==> src/rtl/spi_pkg.sv <==
// spi_pkg: shared FSM encoding and command-byte layout for the SPI register bank.
package spi_pkg;
  typedef enum logic [2:0] {S_IDLE, S_CMD, S_WDATA, S_RDATA, S_IGNORE} state_t;
  localparam int CMD_RW_BIT = 7;
  localparam int CMD_ADDR_W = 7;
  localparam logic [7:0] DEF_DUMMY_BYTE = 8'h00;
endpackage

==> src/rtl/spi_byte_evt.sv <==
// spi_byte_evt: byte-event pulse on the falling edge of rx_done, frame-end pulse on the rising edge of ssn.
module spi_byte_evt (
  input  logic clk,
  input  logic rst_n,
  input  logic i_ssn,
  input  logic i_rx_done,
  output logic o_byte_evt,
  output logic o_frame_end
);
  logic r_rx_done_q, r_ssn_q;
  always_ff @(posedge clk or negedge rst_n)
    if (!rst_n) begin
      r_rx_done_q <= 1'b0;
      r_ssn_q     <= 1'b0;
    end else begin
      r_rx_done_q <= i_rx_done;
      r_ssn_q     <= i_ssn;
    end
  assign o_byte_evt  = r_rx_done_q & ~i_rx_done;
  assign o_frame_end = i_ssn & ~r_ssn_q;
endmodule

==> src/rtl/spi_slave_reg_bank.sv <==
// spi_slave_reg_bank: SPI two-byte command decoder and register bank.
// Define SPI_REG_BANK_AUTOINC_EN for burst transfers with auto-incrementing address.
module spi_slave_reg_bank
  import spi_pkg::*;
#(
  parameter int NUM_REGS = 16,
  parameter logic [7:0] DUMMY_BYTE = DEF_DUMMY_BYTE,
  localparam int HAW = (NUM_REGS > 1) ? $clog2(NUM_REGS) : 1
) (
  input  logic                  clk,
  input  logic                  rst_n,
  input  logic                  i_ssn,
  input  logic [7:0]            i_rx_byte,
  input  logic                  i_rx_done,
  output logic [7:0]            o_tx_byte,
  input  logic [HAW-1:0]        i_host_raddr,
  output logic [7:0]            o_host_rdata,
  output logic                  o_wr_stb,
  output logic [CMD_ADDR_W-1:0] o_wr_addr,
  output logic                  o_cmd_err
);
  state_t r_state, w_state_nx;
  logic [7:0] r_regs [NUM_REGS];
  logic [7:0] r_tx, w_tx_nx, w_rd;
  logic [CMD_ADDR_W-1:0] r_addr, w_addr_nx, w_acc_addr, r_wr_addr;
  logic r_armed, r_wr_stb, r_cmd_err, w_we, w_err, w_rng, w_byte_evt, w_frame_end;

  spi_byte_evt u_evt (
    .clk(clk), .rst_n(rst_n), .i_ssn(i_ssn), .i_rx_done(i_rx_done),
    .o_byte_evt(w_byte_evt), .o_frame_end(w_frame_end)
  );

  // Address touched by the current byte event: the command address, or the burst pointer
  assign w_acc_addr = (r_state == S_CMD) ? i_rx_byte[CMD_ADDR_W-1:0] :
                      (r_state == S_RDATA) ? r_addr + 1'b1 : r_addr;
  assign w_rng = 32'(w_acc_addr) < NUM_REGS;
  assign w_rd = w_rng ? r_regs[w_acc_addr[HAW-1:0]] : 8'h00;

  always_ff @(posedge clk or negedge rst_n)
    if (!rst_n) r_state <= S_IDLE;
    else r_state <= w_state_nx;

  // A frame only opens once ssn has been seen high since reset
  always_comb begin
    w_state_nx = r_state;
    w_addr_nx = r_addr;
    w_tx_nx = r_tx;
    w_we = 1'b0;
    w_err = 1'b0;
    if (i_ssn) begin
      w_state_nx = S_IDLE;
      w_tx_nx = DUMMY_BYTE;
    end else if (r_state == S_IDLE) begin
      w_state_nx = r_armed ? S_CMD : S_IDLE;
    end else if (w_byte_evt) begin
      case (r_state)
        S_CMD: begin
          w_addr_nx = i_rx_byte[CMD_ADDR_W-1:0];
          w_err = ~w_rng;
          w_tx_nx = i_rx_byte[CMD_RW_BIT] ? w_rd : r_tx;
          w_state_nx = i_rx_byte[CMD_RW_BIT] ? S_RDATA : S_WDATA;
        end
        S_WDATA: begin
          w_we = w_rng;
`ifdef SPI_REG_BANK_AUTOINC_EN
          w_err = ~w_rng;
          w_addr_nx = r_addr + 1'b1;
`else
          w_state_nx = S_IGNORE;
`endif
        end
        S_RDATA: begin
`ifdef SPI_REG_BANK_AUTOINC_EN
          w_err = ~w_rng;
          w_addr_nx = r_addr + 1'b1;
          w_tx_nx = w_rd;
`else
          w_tx_nx = DUMMY_BYTE;
          w_state_nx = S_IGNORE;
`endif
        end
        default: ;
      endcase
    end
  end

  always_ff @(posedge clk or negedge rst_n)
    if (!rst_n) begin
      for (int i = 0; i < NUM_REGS; i++) r_regs[i] <= 8'h00;
      r_addr <= '0;
      r_tx <= DUMMY_BYTE;
      r_wr_stb <= 1'b0;
      r_wr_addr <= '0;
      r_cmd_err <= 1'b0;
      r_armed <= 1'b0;
    end else begin
      if (w_we) begin
        r_regs[r_addr[HAW-1:0]] <= i_rx_byte;
        r_wr_addr <= r_addr;
      end
      r_addr <= w_addr_nx;
      r_tx <= w_tx_nx;
      r_wr_stb <= w_we;
      r_cmd_err <= w_err;
      r_armed <= r_armed | w_frame_end;
    end

  assign o_tx_byte = r_tx;
  assign o_wr_stb = r_wr_stb;
  assign o_wr_addr = r_wr_addr;
  assign o_cmd_err = r_cmd_err;
  assign o_host_rdata = (32'(i_host_raddr) < NUM_REGS) ? r_regs[i_host_raddr] : 8'h00;
endmodule
==> config.mk <==
export PLATFORM = ihp-sg13g2
export DESIGN_NAME = spi_slave_reg_bank
export DESIGN_NICKNAME = d
export VERILOG_FILES = /design/src/rtl/spi_pkg.sv /design/src/rtl/spi_byte_evt.sv /design/src/rtl/spi_slave_reg_bank.sv
export SDC_FILE = /design/constraint.sdc
export NUM_CORES = 1
export LEC_CHECK = 0
export BUFFER_PORTS_ARGS = -buffer_cell sg13g2_buf_2
export CAP_MARGIN = 10
export CORE_ASPECT_RATIO = 0.6
export CORE_MARGIN = 30
export CORE_UTILIZATION = 61
export DETAILED_ROUTE_END_ITERATION = 8
export PLACE_DENSITY = 0.82
export SLEW_MARGIN = 20
export SYNTH_ARGS = -nofsm -noshare
export SYNTH_HDL_FRONTEND = slang
export SYNTH_SLANG_ARGS = --single-unit
==> constraint.sdc <==
create_clock -name clk -period 1.96 [get_ports clk]
set_input_delay 0.392 -clock clk [delete_from_list [all_inputs] [get_ports clk]]
set_output_delay 0.392 -clock clk [all_outputs]
set_load 0.005 [all_outputs]
# == Word-level counts from Yosys, hierarchy flattened ==
# Cells that the tools add are included.
# totals
reg_bits,158
in_bits,16
output_inout_bits,25
word_cells,88
# op_classes
add_sub_neg,1
n_lt_le_gt_ge,5
eq_ne,5
muxes,31
bitwise,11
reduce_logical,10
# ops
cell,n
$bwmux W128,1
$mux W8,10
$bmux W8 S4,2
$demux W8 S4,1
$pmux W8 S2,1
$ge A5 B5 Y1 const B,3
$not A4 Y5,3
$mux W7,2
$mux W1,10
$mux W3,3
$reduce_and A4 Y1,2
$add A7 B1 Y7 const B,1
$lt A7 B5 Y1 const B,1
$eq A3 B2 Y1 const B,2
$pmux W3 S2,1
$reduce_bool A3 Y1,2
$lt A5 B1 Y1 const B,1
$not A1 Y1,5
$reduce_bool A4 Y1,1
$eq A3 B1 Y1 const B,1
$logic_not A3 Y1,1
$ne A3 B3 Y1 const B,1
$and A1 B1 Y1,2
$ne A2 B2 Y1 const B,1
other kinds (5),5

# == Logic depth before layout (Yosys ltp) ==
# Gate-level depths: netlist of the first run.
# logic_depth
depth_word,13
mapped_depth,12
ltp_nobuf,7

# == Hierarchy ==
# From an unflattened synthesis of the first run, not the netlist that was laid out.
# unflattened
cells_unflattened,835
hier_area_um2,17019.0
# by_module_without_submodules
module,n_inst,cells_per_inst,area_per_inst_um2,seq_area_each_um2
spi_slave_reg_bank,1,831,16895.6,7642.3
spi_byte_evt,1,4,123.4,98.0

# == Least setup slack after synthesis of the first run ==
# No wires, ideal clock.
# synth_path
kind,input to output
startpoint,in i_host_raddr[2]
endpoint,out o_host_rdata[0]
arrival_ps,1385
required_ps,1568
setup_slack_ps,183
path_stages,4
n_path_buf,2
path_cell_list,buf_1 -> buf_1 -> mux4_1 -> mux4_1
# synth_between
elab_chain_cells,4
# synth_lines
item,line_no,text
"start, declared",spi_slave_reg_bank.sv:16,"input logic [HAW-1:0] i_host_raddr,"
$not A4 Y5 (not written as such),spi_slave_reg_bank.sv:112,assign o_host_rdata = (32'(i_host_raddr) < NUM_REGS) ? r_regs[i_host_raddr] : 8'h00;
$bmux W8 S4,spi_slave_reg_bank.sv:112,
$mux W8 (not written as such) (2 in a row),spi_slave_reg_bank.sv:112,
"end, declared",spi_slave_reg_bank.sv:17,"output logic [7:0] o_host_rdata,"
# No other way between the ends. The select of a mux whose other input is x is not followed.

# == Final worst setup path of the first run ==
# layout_path
startpoint,in i_host_raddr[2]
endpoint,out o_host_rdata[1]
# Same word-level chain as after synthesis.

==> results.toml, run 1 <==
[worst_setup_path]
crit_path_end_kind = "output port"
critical_path_arrival_ns = 1.47
rrSetupSlack_ns = 0.15
critPathMaxStageDelay_ns = 0.33
critical_path_class = "primary input to output port"
path_cells = "buf_2, buf_1, mux4_1, mux4_1, buf_2"
startpoint_type = "primary input"
cp_slowest_cell = "mux4_1"
path_max_fanout = 6
cp_data_required_time_ns = 1.57

[layout]
n_antenna_cell = 0
multi_input_area_sq_um = 7160
fin_area_sq_um = 17600
post-route-util_pct = 70.3
drive_above_1_share_pct = 17.1
register_area_sq_um = 7740
n_fill_cell = 1019
nets = 822
area_growth_pct = 11.5

[synthesis]
synth-xor-area-share_pct = 0
syn-instance-count = 692
yosys.area_share.simple_pct = 10.6
synthesis.area_sq_um = 15800
synth_top_area_share_pct = 48.9
synth_warnings = 1
synth_top_area_cell = "dfrbpq_1"
synth_area_leaders = "dfrbpq_1 49%, mux2_1 22%, mux4_1 9.9%, buf_4 2.2%, nand3_1 2.0%"
yosysMostFrequentCell = "mux2_1"
synthMuxAreaShare_pct = 32.3
synth_comb_area_leader = "multiplexers"
ys_types = 34
synth_seq_cells = 158
syn_area_per_cell_sq_um = 22.9
seq_area_frac_synth_pct = 48.9
synth_flop_cell = "dfrbpq_1"
synth_compound_area_share_pct = 2.38
synth_common_cells = "195 x mux2_1, 158 x dfrbpq_1, 41 x mux4_1, 40 x nor2_1"
syn_nets = 708

[timing]
setup_violations = 0
rsz0062_at_grt = "false"
finalMaxSlewViolations = 0
max_slew_margin_pct = 76.4
hold_violations = 0
finalClockSkew_ns = 0.00688
timing.final.crit_share_pct = 95.0
max_freq_mhz = 537
fin_setup_tns_ns = 0
drv_fanout = 1
worst_pin_slew_ns = 0.591
period_minus_slack_ns = 1.86

[global_route]
use_metal2_pct = 20.7
grt_use_metal3_pct = 16.1
antenna_found_initial = 0
grt_max_degree = 17
grt_use_total_pct = 9.10
grt.busiest_layer = "Metal2"
grt_pass1_wl_um = 51300
metal4_usage_pct = 0.0706
first_global_vias = 6456
grt-ovfl-total = 0

[clocking]
cts_sinks = 158
numCtsBuffers = 49
clock_latency_ns = 0.37
clk_pin_slew_ns = 0.03
cts_buffer_depth = 3
cts-htree-levels = 5
clock-root-buffer = "buf_8"
cts_tree = "done"

[outcome]
violations = "fanout limit"
status = "finished with violations"

[route]
drtPass1Iterations = 4
drt_iter0_markers = 365
drcViolationCount = 0
routed_via_density = 7.47
via_count = 6017
wl_um = 34300
avgRoutedWirePerCell_um = 42.6
ant_nets = 0

[power]
power_mw = 9.14
vdd_drop_max_uv = 5810
p_per_area_nw_per_um2 = 519
power.static_leakage_nw = 608

[placement]
place_area_sq_um = 16100
port_buffers = 40
hpwlAfterDp_um = 24900
gp_congestion = 0.485

[hold_path]
hp-class = "primary input to flip-flop"

[die]
die-area_sq_um = 49500
ios = 41
dieHeight_um = 185
taps = 0
placementRows = 32
die_w_um = 268
core-area_sq_um = 25100
start_util_pct = 63.0

[flow_run]
cap_violations = 0
==> metrics by stage <==
stage	std cells	hold WS (ns)	setup slack [ns]
2_1_floorplan	692	0.264	0.183
3_3_place_gp	751	0.265	0.130
3_5_place_dp	751	0.266	0.0593
4_1_cts	802	0.101	0.109
5_1_grt	806	0.0870	0.0534
6_report	806	0.122	0.0972
==> logic make-up after synthesis <==
family / Yosys count
mux: 236
flops: 158
compound gates: 35
simple gates: 182
buf+inv: 81
==> placed cells by master (no fill, tap or decap), types with 16 or more instances in the layout <==
| cell | netlist | routed |
|---|---|---|
| nand2_1 | 35 | 34 |
| buf_8 | 9 | 36 |
| mux4_1 | 41 | 41 |
| nor2_1 | 40 | 40 |
| dfrbpq_1 | 158 | 158 |
| mux2_1 | 195 | 194 |
| buf_2 | 13 | 55 |
| nand3_1 | 35 | 35 |
| buf_16 | 0 | 16 |
| buf_1 | 32 | 79 |
==> sequential cells by signal (all words and copies together) (netlist names) <==
register,count
o_cmd_err,1
o_tx_byte,8
o_wr_addr,7
o_wr_stb,1
r_addr,7
r_armed,1
r_regs,128
r_state,3
u_evt.r_rx_done_q,1
u_evt.r_ssn_q,1
==> path summary, 6_finish.rpt <==
path                                           from                          end  cells past startpoint
setup reg to reg             r_state[1]$_DFFE_PN0P_     o_tx_byte[2]$_DFFE_PN0P_                      9
max in group asynchronous                     rst_n       r_regs[73]$_DFFE_PN0P_                      3
hold reg to reg            o_wr_addr[5]$_DFFE_PN0P_     o_wr_addr[5]$_DFFE_PN0P_                      1
setup / recovery                    i_host_raddr[2]              o_host_rdata[1]                      5
hold / removal                            i_rx_done  u_evt.r_rx_done_q$_DFF_PN0_                      1
min in group asynchronous                     rst_n      r_regs[122]$_DFFE_PN0P_                      2
==> routing by layer <==
metal | vias to the layer above | wire (um) | share of wire [%]
Metal3 | 172 | 17000 | 49
Metal4 | 5 | 1040 | 3.0
Metal5 | - | 158 | 0.46
Metal2 | 2945 | 16100 | 47
Metal1 | 2895 | - | -
==> report_power, final <==
group,internal [mW],switching [mW]
clock network,2.42,1.11
logic,0.504,0.571
registers,4.48,0.0622
==> worst max-delay path: cells and delay by family <==
family                 cells  cell delay [ns]
multiplexers               2             0.57
buffers and inverters      3             0.50
==> layout make-up <==
type	instances	share of cell area [%]
Clock buffer	49	8.53
Multi-Input combinational cell	453	40.6
Sequential cell	158	43.9
Timing Repair Buffer	141	6.81
Clock inverter	2	0.0617
Inverter	3	0.0926
==> what timing repair did <==
item	in CTS	in global routing
hold endpoints to repair	0	0
setup buffers	0	4
gates resized for setup	0	3
setup endpoints to repair	0	7
hold buffers	0	0
(Power assumes the default switching activity.)
==> run 2, diff against run 1 <==
--- a/config.mk
+++ b/config.mk
@@ -12,6 +12,7 @@
 export CORE_UTILIZATION = 61
 export DETAILED_ROUTE_END_ITERATION = 8
 export PLACE_DENSITY = 0.82
+export REMOVE_ABC_BUFFERS = 1
 export SLEW_MARGIN = 20
 export SYNTH_ARGS = -nofsm -noshare
 export SYNTH_HDL_FRONTEND = slang
==> run 2 against run 1 <==
The flow still finishes with violations (fanout limit). Clock-buffer cell count did not move. Critical endpoint is now o_tx_byte[1]$_DFFE_PN0P_. Combinational power barely moved. Highest routed layer unchanged. First-iteration DRC count rose by 16%. Core utilization rose by 0.54 points. Largest power group unchanged.
==> results.toml, run 2 (synthesis results as in run 1) <==
[worst_setup_path]
path_cells = "nor2b_1, nor2_1, nor4_2, buf_1, buf_2, mux2_1, mux2_1, a22oi_1, nand3_1"
cp_slowest_cell = "nor2b_1"
startpoint_type = "flip-flop"
critPathMaxStageDelay_ns = 0.26
cp_data_required_time_ns = 2.19
critical_path_class = "flip-flop to flip-flop"
path_common_cell = "mux2_1"
path_max_fanout = 6
critical_path_arrival_ns = 2.14
crit_path_end_kind = "flip-flop"

[global_route]
grt_use_total_pct = 9.55
first_global_vias = 6680
grt_max_degree = 17
grt_pass1_wl_um = 53500
antenna_found_initial = 0
grt-ovfl-total = 0

[timing]
timing.final.crit_share_pct = 97.2
setup_violations = 0
period_minus_slack_ns = 1.90
rsz0062_at_grt = "false"
max_slew_margin_pct = 87.1
finalClockSkew_ns = 0.00657
hold_violations = 0
holdWs_ns = 0.111
finalMaxSlewViolations = 0
drv_fanout = 1
max_freq_mhz = 525
worst_pin_slew_ns = 0.323

[placement]
hpwlAfterDp_um = 25900
gp_congestion = 0.537
port_buffers = 40
place_area_sq_um = 16200

[outcome]
status = "finished with violations"
violations = "fanout limit"

[layout]
final_cell_mix = "195 x mux2_1, 158 x dfrbpq_1, 92 x buf_1"
drive_above_1_share_pct = 16.4
largest_reg_flops = 128
n_fill_cell = 985
fin_area_sq_um = 17800
top_register = "r_regs"
mostFrequentLayoutCell = "mux2_1"
register_area_sq_um = 7740
nets = 834
n_antenna_cell = 0
post-route-util_pct = 70.8
multi_input_area_sq_um = 7150
area_growth_pct = 12.3

[route]
drtPass1Iterations = 5
ant_nets = 0
drt_iter0_markers = 425
via_count = 6380
avgRoutedWirePerCell_um = 43.8
wl_um = 35900
drcViolationCount = 0
routed_via_density = 7.80

[power]
clkPwrFrac_pct = 38.6
p_int_mw = 7.41
vdd_drop_max_uv = 11600
switching_power_mw = 1.74
p_sw_share_pct = 19.0
seq_power_share_pct = 49.6
p_per_area_nw_per_um2 = 515
combPwrFrac_pct = 11.8
power.static_leakage_nw = 607

[clocking]
clock-root-buffer = "buf_8"
cts_sinks = 158
numCtsBuffers = 49
cts_tree = "done"
cts_hold_buf = 0
cts-htree-levels = 5
clock_latency_ns = 0.37
clk_pin_slew_ns = 0.03
cts_resized = 0
cts_buffer_depth = 3

[die]
taps = 0
core-area_sq_um = 25100
die_w_um = 268
ios = 41
dieHeight_um = 185
start_util_pct = 63.0
placementRows = 32
die-area_sq_um = 49500

[flow_run]
cap_violations = 0

[hold_path]
hp-class = "primary input to flip-flop"
[run 2: worst paths after layout]
check                                               from                           to  slack [ns]  cells past startpoint
worst max-delay path              r_state[0]$_DFFE_PN0P_     o_tx_byte[1]$_DFFE_PN0P_        0.06                      9
worst min-delay path                           i_rx_done  u_evt.r_rx_done_q$_DFF_PN0_        0.11                      1
worst max register to register    r_state[0]$_DFFE_PN0P_     o_tx_byte[1]$_DFFE_PN0P_        0.06                      9
worst min register to register  o_wr_addr[5]$_DFFE_PN0P_     o_wr_addr[5]$_DFFE_PN0P_        0.28                      1
max in group asynchronous                          rst_n      r_regs[109]$_DFFE_PN0P_        1.08                      3
min in group asynchronous                          rst_n        r_addr[1]$_DFFE_PN0P_        0.30                      1
[run 2: cell type report]
class | count | share of cell area, %
Multi-Input combinational cell | 453 | 40.2
Clock inverter | 2 | 0.0613
Timing Repair Buffer | 153 | 7.58
Inverter | 3 | 0.0919
Clock buffer | 49 | 8.47
Sequential cell | 158 | 43.6
[run 2: critical path, delay by kind of cell, from the launching register on]
family,cells,cell delay (ns)
compound gates,1,0.10
buf+inv,2,0.40
flops,1,0.24
mux,2,0.31
simple gates,4,0.72
[run 2: layer usage]
metal | track usage (%) | vias to the layer above | wire, um
Metal5 | 0.00688 | - | 149
Metal4 | 0.327 | 14 | 1620
Metal3 | 16.7 | 278 | 17400
Metal2 | 21.7 | 3151 | 16700
Metal1 | - | 2937 | -
[run 2: power by group through the flow]
stage / logic, mW / clock network (mW) / registers, mW
floorplan: 0.637 / 0 / 4.58
global placement: 0.999 / 0 / 4.57
detailed placement: 1.03 / 0 / 4.57
CTS: 1.04 / 3.51 / 4.54
global route: 1.13 / 3.65 / 4.54
finish: 1.08 / 3.53 / 4.54
[run 2: timing repair]
action                     4_1_cts  5_1_grt
setup buffers                    0        2
setup endpoints to repair        0        6
hold endpoints to repair         0        0
[run 2: stage by stage]
stage / setup TNS (ns) / std cells / worst slack [ns] / power [mW]
3_5_place_dp: 0 / 765 / 0.0478 / 5.60
4_1_cts: 0 / 816 / 0.0765 / 9.09
3_3_place_gp: 0 / 765 / 0.130 / 5.57
5_1_grt: 0 / 818 / 0.00751 / 9.33
6_report: 0 / 818 / 0.0554 / 9.15
2_1_floorplan: -4.47 / 614 / -0.632 / 5.21
